### src/rtl/mult_acc_if.sv
`default_nettype none
// ============================================================================
// mult_acc_if : request/response bundle for mult_acc_unit      Rev 1.0
// ============================================================================
interface mult_acc_if #(
  parameter int WIDTH = 32
);
  logic             start;
  logic [2:0]       op;
  logic [WIDTH-1:0] a;
  logic [WIDTH-1:0] b;
  logic             ready;
  logic             done;
  logic             err;
  logic [WIDTH-1:0] result;
  logic [WIDTH-1:0] hi;
  logic [WIDTH-1:0] lo;

  modport master (
    output start, op, a, b,
    input  ready, done, err, result, hi, lo
  );

  modport slave (
    input  start, op, a, b,
    output ready, done, err, result, hi, lo
  );
endinterface
`default_nettype wire

### src/rtl/mult_acc_unit.sv
`default_nettype none
// ============================================================================
// mult_acc_unit : iterative shift-add multiplier with HI:LO accumulator.
// Define MULT_ACC_MSUB_EN to enable MSUB/MSUBU.                 Rev 1.0
// ============================================================================
module mult_acc_unit #(
  parameter int WIDTH = 32
) (
  input  wire logic clk,
  input  wire logic rst_n,
  mult_acc_if.slave bus
);

  localparam int            CW       = $clog2(WIDTH);
  localparam logic [CW-1:0] CNT_LAST = CW'(WIDTH - 1);

  localparam logic [2:0] OP_MUL    = 3'b000;
  localparam logic [2:0] OP_MULT   = 3'b001;
  localparam logic [2:0] OP_MULTU  = 3'b010;
  localparam logic [2:0] OP_MADD   = 3'b011;
  localparam logic [2:0] OP_MADDU  = 3'b100;
  localparam logic [2:0] OP_MSUB   = 3'b101;
  localparam logic [2:0] OP_MSUBU  = 3'b110;
  localparam logic [2:0] OP_CLRACC = 3'b111;

`ifdef MULT_ACC_MSUB_EN
  localparam bit MSUB_EN = 1'b1;
`else
  localparam bit MSUB_EN = 1'b0;
`endif

  typedef enum logic [1:0] {
    IDLE = 2'd0,
    CALC = 2'd1,
    ACC  = 2'd2,
    DONE = 2'd3
  } state_t;

  state_t               state;
  state_t               state_nxt;
  logic [2:0]           op_q;
  logic                 neg_q;
  logic                 err_q;
  logic [WIDTH-1:0]     mcand_q;
  logic [2*WIDTH-1:0]   prod_q;
  logic [CW-1:0]        cnt_q;
  logic [WIDTH-1:0]     result_q;
  logic [WIDTH-1:0]     hi_q;
  logic [WIDTH-1:0]     lo_q;

  logic                 in_signed;
  logic                 in_legal;
  logic                 in_mul;
  logic [WIDTH-1:0]     a_mag;
  logic [WIDTH-1:0]     b_mag;
  logic [WIDTH:0]       w_sum;
  logic [2*WIDTH-1:0]   w_prod;
  logic [2*WIDTH-1:0]   w_acc;

  always_comb begin
    in_signed = (bus.op == OP_MUL) || (bus.op == OP_MULT) ||
                (bus.op == OP_MADD) || (bus.op == OP_MSUB);
    in_legal  = MSUB_EN || !((bus.op == OP_MSUB) || (bus.op == OP_MSUBU));
    in_mul    = in_legal && (bus.op != OP_CLRACC);
  end

  // A W-bit unsigned magnitude covers -2^(W-1): its negation reads back as 2^(W-1).
  assign a_mag  = (in_signed && bus.a[WIDTH-1]) ? -bus.a : bus.a;
  assign b_mag  = (in_signed && bus.b[WIDTH-1]) ? -bus.b : bus.b;
  assign w_sum  = {1'b0, prod_q[2*WIDTH-1:WIDTH]} +
                  {1'b0, (prod_q[0] ? mcand_q : {WIDTH{1'b0}})};
  assign w_prod = neg_q ? -prod_q : prod_q;
  assign w_acc  = {hi_q, lo_q};

  assign bus.result = result_q;
  assign bus.hi     = hi_q;
  assign bus.lo     = lo_q;

  always_comb begin
    state_nxt = state;
    bus.ready = 1'b0;
    bus.done  = 1'b0;
    bus.err   = 1'b0;
    case (state)
      IDLE: begin
        bus.ready = 1'b1;
        if (bus.start) state_nxt = in_mul ? CALC : DONE;
      end
      CALC: if (cnt_q == CNT_LAST) state_nxt = ACC;
      ACC:  state_nxt = DONE;
      DONE: begin
        bus.done  = 1'b1;
        bus.err   = err_q;
        state_nxt = IDLE;
      end
      default: state_nxt = IDLE;
    endcase
  end

  always_ff @(posedge clk) begin
    if (!rst_n) begin
      state    <= IDLE;
      op_q     <= 3'b000;
      neg_q    <= 1'b0;
      err_q    <= 1'b0;
      mcand_q  <= '0;
      prod_q   <= '0;
      cnt_q    <= '0;
      result_q <= '0;
      hi_q     <= '0;
      lo_q     <= '0;
    end else begin
      state <= state_nxt;
      case (state)
        IDLE: if (bus.start) begin
          op_q    <= bus.op;
          neg_q   <= in_signed && (bus.a[WIDTH-1] ^ bus.b[WIDTH-1]);
          err_q   <= !in_legal;
          mcand_q <= a_mag;
          prod_q  <= {{WIDTH{1'b0}}, b_mag};
          cnt_q   <= '0;
          if (bus.op == OP_CLRACC) begin
            hi_q <= '0;
            lo_q <= '0;
          end
        end
        // Upper half accumulates while the multiplier drains out of the lower half.
        CALC: begin
          prod_q <= {w_sum, prod_q[WIDTH-1:1]};
          cnt_q  <= cnt_q + CW'(1);
        end
        ACC: begin
          result_q <= w_prod[WIDTH-1:0];
          case (op_q)
            OP_MULT, OP_MULTU: {hi_q, lo_q} <= w_prod;
            OP_MADD, OP_MADDU: {hi_q, lo_q} <= w_acc + w_prod;
`ifdef MULT_ACC_MSUB_EN
            OP_MSUB, OP_MSUBU: {hi_q, lo_q} <= w_acc - w_prod;
`endif
            default: ;
          endcase
        end
        default: ;
      endcase
    end
  end

endmodule
`default_nettype wire

### src/flat_wrapper.sv
// flat-port wrapper written by rule: the top's interface ports become plain ports
module mult_acc_unit_flat 
#(
  parameter int WIDTH = 32
)
  (clk, rst_n, bus_start, bus_op, bus_a, bus_b, bus_ready, bus_done, bus_err, bus_result, bus_hi, bus_lo);
  mult_acc_if #(.WIDTH(WIDTH)) bus_i ();
  input  wire logic clk;
  input  wire logic rst_n;
  input wire logic [$bits(bus_i.start)-1:0] bus_start;
  input wire logic [$bits(bus_i.op)-1:0] bus_op;
  input wire logic [$bits(bus_i.a)-1:0] bus_a;
  input wire logic [$bits(bus_i.b)-1:0] bus_b;
  output wire logic [$bits(bus_i.ready)-1:0] bus_ready;
  output wire logic [$bits(bus_i.done)-1:0] bus_done;
  output wire logic [$bits(bus_i.err)-1:0] bus_err;
  output wire logic [$bits(bus_i.result)-1:0] bus_result;
  output wire logic [$bits(bus_i.hi)-1:0] bus_hi;
  output wire logic [$bits(bus_i.lo)-1:0] bus_lo;
  assign bus_i.start = bus_start;
  assign bus_i.op = bus_op;
  assign bus_i.a = bus_a;
  assign bus_i.b = bus_b;
  assign bus_ready = bus_i.ready;
  assign bus_done = bus_i.done;
  assign bus_err = bus_i.err;
  assign bus_result = bus_i.result;
  assign bus_hi = bus_i.hi;
  assign bus_lo = bus_i.lo;
  mult_acc_unit #(.WIDTH(WIDTH)) u_core (.clk(clk), .rst_n(rst_n), .bus(bus_i));
endmodule
### config.mk
export PLATFORM = ihp-sg13g2
export DESIGN_NAME = mult_acc_unit_flat
export DESIGN_NICKNAME = d
export VERILOG_FILES = /design/src/rtl/mult_acc_if.sv /design/src/rtl/mult_acc_unit.sv /design/src/flat_wrapper.sv
export SDC_FILE = /design/constraint.sdc
export NUM_CORES = 1
export LEC_CHECK = 0
export ABC_AREA = 1
export BUFFER_PORTS_ARGS = -buffer_cell sg13g2_buf_2
export CAP_MARGIN = 40
export CORE_ASPECT_RATIO = 1.2
export CORE_MARGIN = 24
export CORE_UTILIZATION = 60
export CTS_CLUSTER_DIAMETER = 30
export DETAILED_ROUTE_END_ITERATION = 7
export PLACE_DENSITY = 0.87
export SKIP_CTS_REPAIR_TIMING = 1
export SYNTH_ARGS = -nofsm -noshare
export SYNTH_HDL_FRONTEND = slang
export SYNTH_SLANG_ARGS = --single-unit
### constraint.sdc
create_clock -name clk -period 6.1 [get_ports clk]
set_input_delay 0.61 -clock clk [delete_from_list [all_inputs] [get_ports clk]]
set_output_delay 0.61 -clock clk [all_outputs]
set_load 0.005 [all_outputs]
==> results of run 1 <==
==> state kept, by name (all words and copies together), names as in the netlist <==
signal / cells
u_core.bus.lo: 32
u_core.mcand_q: 32
u_core.neg_q: 1
u_core.prod_q: 64
u_core.state: 2
u_core.op_q: 3
u_core.cnt_q: 5
u_core.err_q: 1
u_core.bus.result: 32
u_core.bus.hi: 32
==> metal layers <==
metal   vias to the layer above  share of wire, %  GRT usage (%)
Metal1                     8771                 -              -
Metal2                     7475                47          26.71
Metal3                      645                47          19.52
Metal4                        9               5.7         0.4984
Metal5                        -              0.11              0
==> cell usage after synthesis, types with 41 or more instances <==
cell	n	share of area (%)
dfrbpq_1	204	34
nand2b_1	67	2.1
nand3_1	110	3.4
nand2_1	452	11
nor3_1	43	1.3
nor2_1	202	5.0
nand3b_1	41	1.8
o21ai_1	251	7.8
xnor2_1	111	5.5
inv_1	262	4.9
a21oi_1	376	12
buf_1	148	3.7
==> worst max-delay path by stage <==
| stage | from | end | slack (ns) | cells after the start |
|---|---|---|---|---|
| 2_1_floorplan | u_core.prod_q[0] | u_core.bus.hi[31] | 1.77 | 51 |
| 3_3_place_gp | u_core.prod_q[0] | u_core.bus.hi[31] | 1.35 | 48 |
| 3_5_place_dp | u_core.prod_q[0] | u_core.bus.hi[31] | 1.10 | 48 |
| 4_1_cts | u_core.prod_q[0] | u_core.bus.hi[31] | 0.94 | 48 |
| 5_1_grt | u_core.prod_q[0] | u_core.bus.hi[30] | 0.28 | 50 |
| 6_report | u_core.prod_q[0] | u_core.bus.hi[30] | 0.79 | 47 |
==> worst max-delay path: cells and delay by family, from the launching register on <==
family	cells	cell delay (ns)
AND/OR/NAND/NOR	41	4.37
flip-flops	1	0.23
XOR/XNOR	1	0.20
buffers and inverters	3	0.17
AO/OA/AOI/OAI	2	0.21
==> layout make-up <==
type | instances | share of cell area (%)
clock buffers | 72 | 8.265
clock inverters | 22 | 0.5178
inverters | 272 | 4.298
multi-input cells | 1814 | 46.82
flip-flops and latches | 204 | 28.52
tie cells | 204 | 4.226
repair buffers | 313 | 7.353
==> logic make-up after synthesis <==
logic type,Yosys count,synth area share (%)
other cells,1,0.02491
flops,204,34.31
xor+xnor,136,6.777
compound gates,661,21.00
simple gates,1017,28.54
buf+inv,428,9.355
==> through the flow <==
stage               instance area (µm²)  instances
finish                            35040       2901
global route                      35040       2901
CTS                               35040       2901
detailed placement                31960       2807
global placement                  31960       2807
floorplan                         30600       2650
==> power groups by stage <==
| stage | Sequential, mW | Combinational (mW) | Clock [mW] |
|---|---|---|---|
| 4_1_cts | 2.04 | 0.806 | 2.11 |
| 3_5_place_dp | 2.05 | 0.794 | 0 |
| 5_1_grt | 2.05 | 0.910 | 2.17 |
| 2_1_floorplan | 2.02 | 0.588 | 0 |
| 3_3_place_gp | 2.04 | 0.763 | 0 |
| 6_report | 2.04 | 0.819 | 2.10 |
==> results_dict.tcl, run 1 <==
set metrics [dict create \
    status "finished, final reports clean" \
    cts_buffer_depth 3 \
    dr.first_iter.drc_count 1049 \
    worst_slew_pin_slew_ns 0.4334 \
    final_common_cell "nand2_1" \
    fill_cells 2239 \
    hold_viol 0 \
    clock_sinks 204 \
    required_ns 6.29 \
    internal-power_mw 3.771 \
    htreeDepth 3 \
    path_max_fanout 7 \
    cts_tree "done" \
    avgSynthCellArea_um2 11.90 \
    portBuffers 168 \
    r2r-start "u_core.prod_q[0]" \
    grt_pass1_vias 16160 \
    finalCriticalPeriod_ns 5.311 \
    wl_metal3_um 30240 \
    finClkSkew_ns 0.009716 \
    die_w_um 249.1 \
    totalWireLength_um 64630 \
    powerDensity_nw_per_um2 141.5 \
    synth_cell_types 35 \
    wl_metal4_um 3705 \
    syn-cell-area_um2 29130 \
    start_kind "flop" \
    finalSetupViolations 0 \
    rr_worst_depth 47 \
    cpPeakStageDelay_ns 0.23 \
    post-route-period-util_pct 87.06 \
    drtPass1Iterations 5 \
    grt_start_max_net_pins 9 \
    max_freq_ghz 0.1883 \
    num_vias 16900 \
    hold_path_class "reg2reg" \
    antenna_cells 0 \
    ant_nets 0 \
    r2r_end "u_core.bus.hi[30]" \
    regToRegSetupSlack_ns 0.79 \
    synth_seq_area_share_pct 34.31 \
    wl_per_cell_um 22.28 \
    ys_seq_elements 204 \
    grt_setup_unrepaired "false" \
    setup_ws_ns 0.7892 \
    worstSetupPathType "reg2reg" \
    power_frac_comb_pct 16.5 \
    gp_congestion 0.5357 \
    antenna_found_initial 0 \
    holdPathStages 2 \
    irDropWorstVdd_uv 3850 \
    drc 0 \
    start_util_pct 60.82 \
    design.die.area_um2 72100 \
    slowest_stage "dfrbpq_1" \
    netSwitchingFraction_pct 23.90 \
    place_ws_ns 1.101 \
    drv_fanout 0 \
    taps 0 \
    worstHoldStart "u_core.prod_q[35]" \
    setup-tns-final_ns 0 \
    hold_ws_ns 0.3037 \
    design.core.area_um2 47890 \
    synth_warnings 1 \
    via_per_inst 5.826 \
    total_power_mw 4.957 \
    power_frac_seq_pct 41.1 \
    ios 169 \
    place_hpwl_um 51580 \
    cellLeakagePower_nw 1026 \
    multiInputGateArea_um2 16400 \
    numCtsBuffers 56 \
    cap_violations 0 \
    syn_to_final_growth_pct 20.28 \
    drv_slew 0 \
    regArea_um2 9994 \
    wirelength_metal2_um 30610 \
    syn_inst 2447 \
    grt_pass1_wl_um 101500 \
    arrival_ns 5.51 \
    cp-end-kind "flop" \
    grt_use_total_pct 11.51 \
    overflow 0 \
    die_y_um 289.4 \
    hold_end "u_core.prod_q[35]" \
    final_util_pct 73.16 \
    path_clk_slew_ns 0.02 \
    root_buffer "buf_8" \
    clkPwrFrac_pct 42.4 \
    rows 63 \
    ys.flop_type "dfrbpq_1" \
    finalNetCount 2935 \
    layout_common_cells "452 x nand2_1, 376 x a21oi_1, 268 x inv_1, 251 x o21ai_1" \
    relSlewSlack_pct 82.71 \
    clk_latency_ns 0.32 \
    p_sw_mw 1.185 \
    layout-drive-gt1-share_pct 10.55 \
]
Power figures use the tool's default switching activity.
==> run 2: changes to the inputs <==
--- a/config.mk
+++ b/config.mk
@@ -9,11 +9,11 @@
 export BUFFER_PORTS_ARGS = -buffer_cell sg13g2_buf_2
 export CAP_MARGIN = 40
 export CORE_ASPECT_RATIO = 1.2
-export CORE_MARGIN = 24
 export CORE_UTILIZATION = 60
 export CTS_CLUSTER_DIAMETER = 30
 export DETAILED_ROUTE_END_ITERATION = 7
 export PLACE_DENSITY = 0.87
+export REMOVE_ABC_BUFFERS = 1
 export SKIP_CTS_REPAIR_TIMING = 1
 export SYNTH_ARGS = -nofsm -noshare
 export SYNTH_HDL_FRONTEND = slang
==> constraint.sdc (replaced) <==
create_clock -name clk -period 6.1 [get_ports clk]
set_input_delay 0.61 -clock clk [delete_from_list [all_inputs] [get_ports clk]]
set_output_delay 0.61 -clock clk [all_outputs]
set_load 0.01 [all_outputs]
==> results_dict.tcl, run 2 (synthesis gave the netlist of run 1 again) <==
set metrics [dict create \
    overflow 0 \
    num_vias 17320 \
    via_per_inst 5.953 \
    required_ns 6.31 \
    final_common_cell "nand2_1" \
    drc 0 \
    slowest_stage "dfrbpq_1" \
    worst_slew_pin_slew_ns 0.4357 \
    design.die.area_um2 65260 \
    hold_path_class "reg2reg" \
    portBuffers 168 \
    powerDensity_nw_per_um2 146.9 \
    clk_latency_ns 0.34 \
    layout_common_cells "452 x nand2_1, 376 x a21oi_1, 269 x inv_1, 251 x o21ai_1" \
    status "finished, final reports clean" \
    drv_slew 0 \
    syn_to_final_growth_pct 21.55 \
    htreeDepth 3 \
    finalSetupViolations 0 \
    worstSetupPathType "reg2reg" \
    antenna_cells 0 \
    arrival_ns 5.44 \
    grt_use_total_pct 12.65 \
    cellLeakagePower_nw 993.9 \
    path_max_fanout 8 \
    design.core.area_um2 47780 \
    die_y_um 276.4 \
    start_kind "flop" \
    root_buffer "buf_8" \
    final_area_um2 35410 \
    finClkSkew_ns 0.01185 \
    cp-end-kind "flop" \
    taps 0 \
    cts_tree "done" \
    grt_pass1_vias 16050 \
    start_util_pct 60.97 \
    max_freq_ghz 0.1913 \
    relSlewSlack_pct 82.62 \
    max_flop_register "u_core.prod_q" \
    finalCriticalPeriod_ns 5.228 \
    path_common_cell "nor2_2" \
    dr.first_iter.drc_count 1244 \
    ant_nets 0 \
    rows 63 \
    drtPass1Iterations 5 \
    drv_fanout 0 \
    ios 169 \
    post-route-period-util_pct 85.70 \
    place_hpwl_um 50910 \
    finalNetCount 2939 \
    hold_viol 0 \
    dpl_cell_area_um2 31920 \
    antenna_found_initial 0 \
    cap_violations 0 \
    cts_buffer_depth 3 \
    totalWireLength_um 64210 \
    die_w_um 236.1 \
    clock_sinks 204 \
    layout-drive-gt1-share_pct 10.96 \
    path_clk_slew_ns 0.02 \
    grt_setup_unrepaired "false" \
    irDropWorstVdd_uv 5720 \
    numCtsBuffers 65 \
    grt_start_max_net_pins 9 \
    wl_per_cell_um 22.07 \
    largest_reg_flops 64 \
    gp_congestion 0.5187 \
    grt_pass1_wl_um 101400 \
    cpPeakStageDelay_ns 0.24 \
    setup-tns-final_ns 0 \
]
## run 2: worst paths after layout
check,startpoint,end,slack [ns],cells past startpoint
worst max-delay path,u_core.prod_q[0],u_core.bus.hi[31],0.87,46
worst min-delay path,u_core.cnt_q[3],u_core.cnt_q[3],0.30,2
worst min register to register,u_core.cnt_q[3],u_core.cnt_q[3],0.30,2
worst max register to register,u_core.prod_q[0],u_core.bus.hi[31],0.87,46
## run 2: final cells by class
class	instances	area, µm²
multi-input cells	1814	16400
fillers	2249	12370
flip-flops and latches	204	9994
clock buffers	83	3286
repair buffers	308	2540
inverters	272	1506
tie cells	204	1481
clock inverters	25	197.8
## run 2: power by group
part	internal, mW	switching (mW)
Combinational	0.271	0.544
Clock	1.72	0.627
Sequential	1.97	0.0606
Total	3.97	1.23
## run 2: through the flow
stage	worst slack [ns]	cells	hold slack, ns	util (%)	power [mW]
global placement	1.212	2802	0.2789	66.81	2.801
finish	0.8724	2910	0.2993	74.11	5.202
CTS	0.9889	2910	0.2948	74.11	5.193
detailed placement	1.083	2802	0.2871	66.81	2.838
global route	0.3066	2910	0.3117	74.11	5.376
floorplan	1.211	2494	0.2687	-	2.578
## run 2: routing by layer
| metal | routed length, µm | track usage [%] | vias up |
|---|---|---|---|
| Metal5 | 77 | 0 | - |
| Metal4 | 4700 | 0.4581 | 8 |
| Metal3 | 26330 | 18.83 | 840 |
| Metal2 | 33100 | 32.57 | 7678 |
| Metal1 | - | - | 8796 |
## run 2: critical path: cells and delay by family (launching register included)
kind	cells	cell delay, ns
and+or+nand+nor	41	4.54
DFF	1	0.24
buffers and inverters	3	0.11
AOI/OAI and AO/OA	2	0.20
==> run 3: changes to the inputs <==
--- a/config.mk
+++ b/config.mk
@@ -9,6 +9,7 @@
 export BUFFER_PORTS_ARGS = -buffer_cell sg13g2_buf_2
 export CAP_MARGIN = 40
 export CORE_ASPECT_RATIO = 1.2
+export CORE_MARGIN = 25
 export CORE_UTILIZATION = 60
 export CTS_CLUSTER_DIAMETER = 30
 export DETAILED_ROUTE_END_ITERATION = 7
==> constraint.sdc (replaced) <==
create_clock -name clk -period 6.1 [get_ports clk]
set_input_delay 0.915 -clock clk [delete_from_list [all_inputs] [get_ports clk]]
set_output_delay 0.915 -clock clk [all_outputs]
set_load 0.01 [all_outputs]
==> results_dict.tcl, run 3 (synthesis gave the netlist of run 1 again) <==
set metrics [dict create \
    design.core.area_um2 47780 \
    totalWireLength_um 68200 \
    htreeDepth 4 \
    cap_violations 0 \
    ios 169 \
    post-route-period-util_pct 88.39 \
    final_common_cell "nand2_1" \
    arrival_ns 5.66 \
    antenna_cells 0 \
    start_kind "flop" \
    rows 63 \
    die_y_um 291.4 \
    worst_slew_pin_slew_ns 0.5563 \
    finalCriticalPeriod_ns 5.392 \
    place_ws_ns 0.9573 \
    syn_to_final_growth_pct 24.00 \
    slowest_stage "nand4_1" \
    max_freq_ghz 0.1855 \
    final_area_um2 36120 \
    dr.first_iter.drc_count 1581 \
    overflow 0 \
    drv_slew 0 \
    gp_congestion 0.5131 \
    numCtsBuffers 74 \
    cellLeakagePower_nw 970.4 \
    r2r-start "u_core.prod_q[4]" \
    cpPeakStageDelay_ns 0.21 \
    finalSetupViolations 0 \
    path_max_fanout 5 \
    design.die.area_um2 73180 \
    path_clk_slew_ns 0.02 \
    drtPass1Iterations 5 \
    via_per_inst 6.024 \
    cts_buffer_depth 3 \
    num_vias 17630 \
    path_common_cell "nor2_2" \
    cp-end-kind "flop" \
    largest_reg_flops 64 \
    final_util_pct 75.60 \
    hold_viol 0 \
    hold_path_class "reg2reg" \
    clk_latency_ns 0.40 \
    grt_setup_unrepaired "false" \
    antenna_found_initial 0 \
    status "complete, but fails checks" \
    relSlewSlack_pct 77.81 \
    grt_pass1_wl_um 106600 \
    drv_fanout 1 \
    layout_common_cells "452 x nand2_1, 376 x a21oi_1, 269 x inv_1, 251 x o21ai_1" \
    finalNetCount 2953 \
    crit_start "u_core.prod_q[4]" \
    grt_start_max_net_pins 17 \
    setup_ws_ns 0.7085 \
    ant_nets 0 \
    taps 0 \
    portBuffers 168 \
    grt_pass1_vias 16400 \
    irDropWorstVdd_uv 2681 \
    wl_per_cell_um 23.30 \
    root_buffer "buf_8" \
    place_hpwl_um 52550 \
    drc 0 \
    setup-tns-final_ns 0 \
    dpl_cell_area_um2 31960 \
    grt_use_total_pct 12.05 \
    required_ns 6.36 \
    start_util_pct 60.97 \
    layout-drive-gt1-share_pct 11.31 \
    powerDensity_nw_per_um2 156.3 \
    violations "max-fanout violations" \
    max_flop_register "u_core.prod_q" \
    worstHoldStart "u_core.cnt_q[3]" \
    cts_tree "done" \
    clock_sinks 204 \
    fill_cells 2184 \
    worstSetupPathType "reg2reg" \
    finClkSkew_ns 0.01499 \
    die_w_um 251.1 \
]
run 3: worst max-delay path, delay by kind of cell, from the launching register on:
family / cells / cell delay (ns)
buffers and inverters: 4 / 0.20
flip-flops: 1 / 0.20
AO/OA/AOI/OAI: 2 / 0.24
AND/OR/NAND/NOR: 40 / 4.67
run 3: metal layers:
| layer | wire length (µm) | GRT usage, % |
|---|---|---|
| Metal4 | 5915 | 1.104 |
| Metal2 | 35040 | 31.43 |
| Metal5 | 24 | 0 |
| Metal3 | 27220 | 17.17 |
run 3: stage by stage:
| stage | instances | total power [mW] | hold slack (ns) |
|---|---|---|---|
| 2_1_floorplan | 2494 | 2.578 | 0.2687 |
| 3_3_place_gp | 2807 | 2.807 | 0.2850 |
| 3_5_place_dp | 2807 | 2.843 | 0.2824 |
| 4_1_cts | 2927 | 5.633 | 0.2891 |
| 5_1_grt | 2927 | 5.820 | 0.3021 |
| 6_report | 2927 | 5.644 | 0.2858 |
run 3: power breakdown:
group | total (mW) | internal [mW] | switching [mW]
combinational | 0.827 | 0.273 | 0.553
clock | 2.78 | 2.08 | 0.703
sequential | 2.04 | 1.97 | 0.0609
total | 5.64 | 4.33 | 1.32
run 3: path summary, 6_finish.rpt:
kind         cells after the start  slack, ns                end
min                              2       0.29    u_core.cnt_q[3]
max reg2reg                     46       0.71  u_core.bus.hi[31]
min reg2reg                      2       0.29    u_core.cnt_q[3]
max                             46       0.71  u_core.bus.hi[31]
run 3: final cells by class:
type / count / area [µm²] / share of cell area, %
sequential: 204 / 9994 / 27.67
tie: 204 / 1481 / 4.099
clock buffer: 90 / 3930 / 10.88
multi-input combinational: 1814 / 16400 / 45.41
clock inverter: 30 / 230.4 / 0.6379
timing repair buffer: 313 / 2576 / 7.133
inverter: 272 / 1506 / 4.169
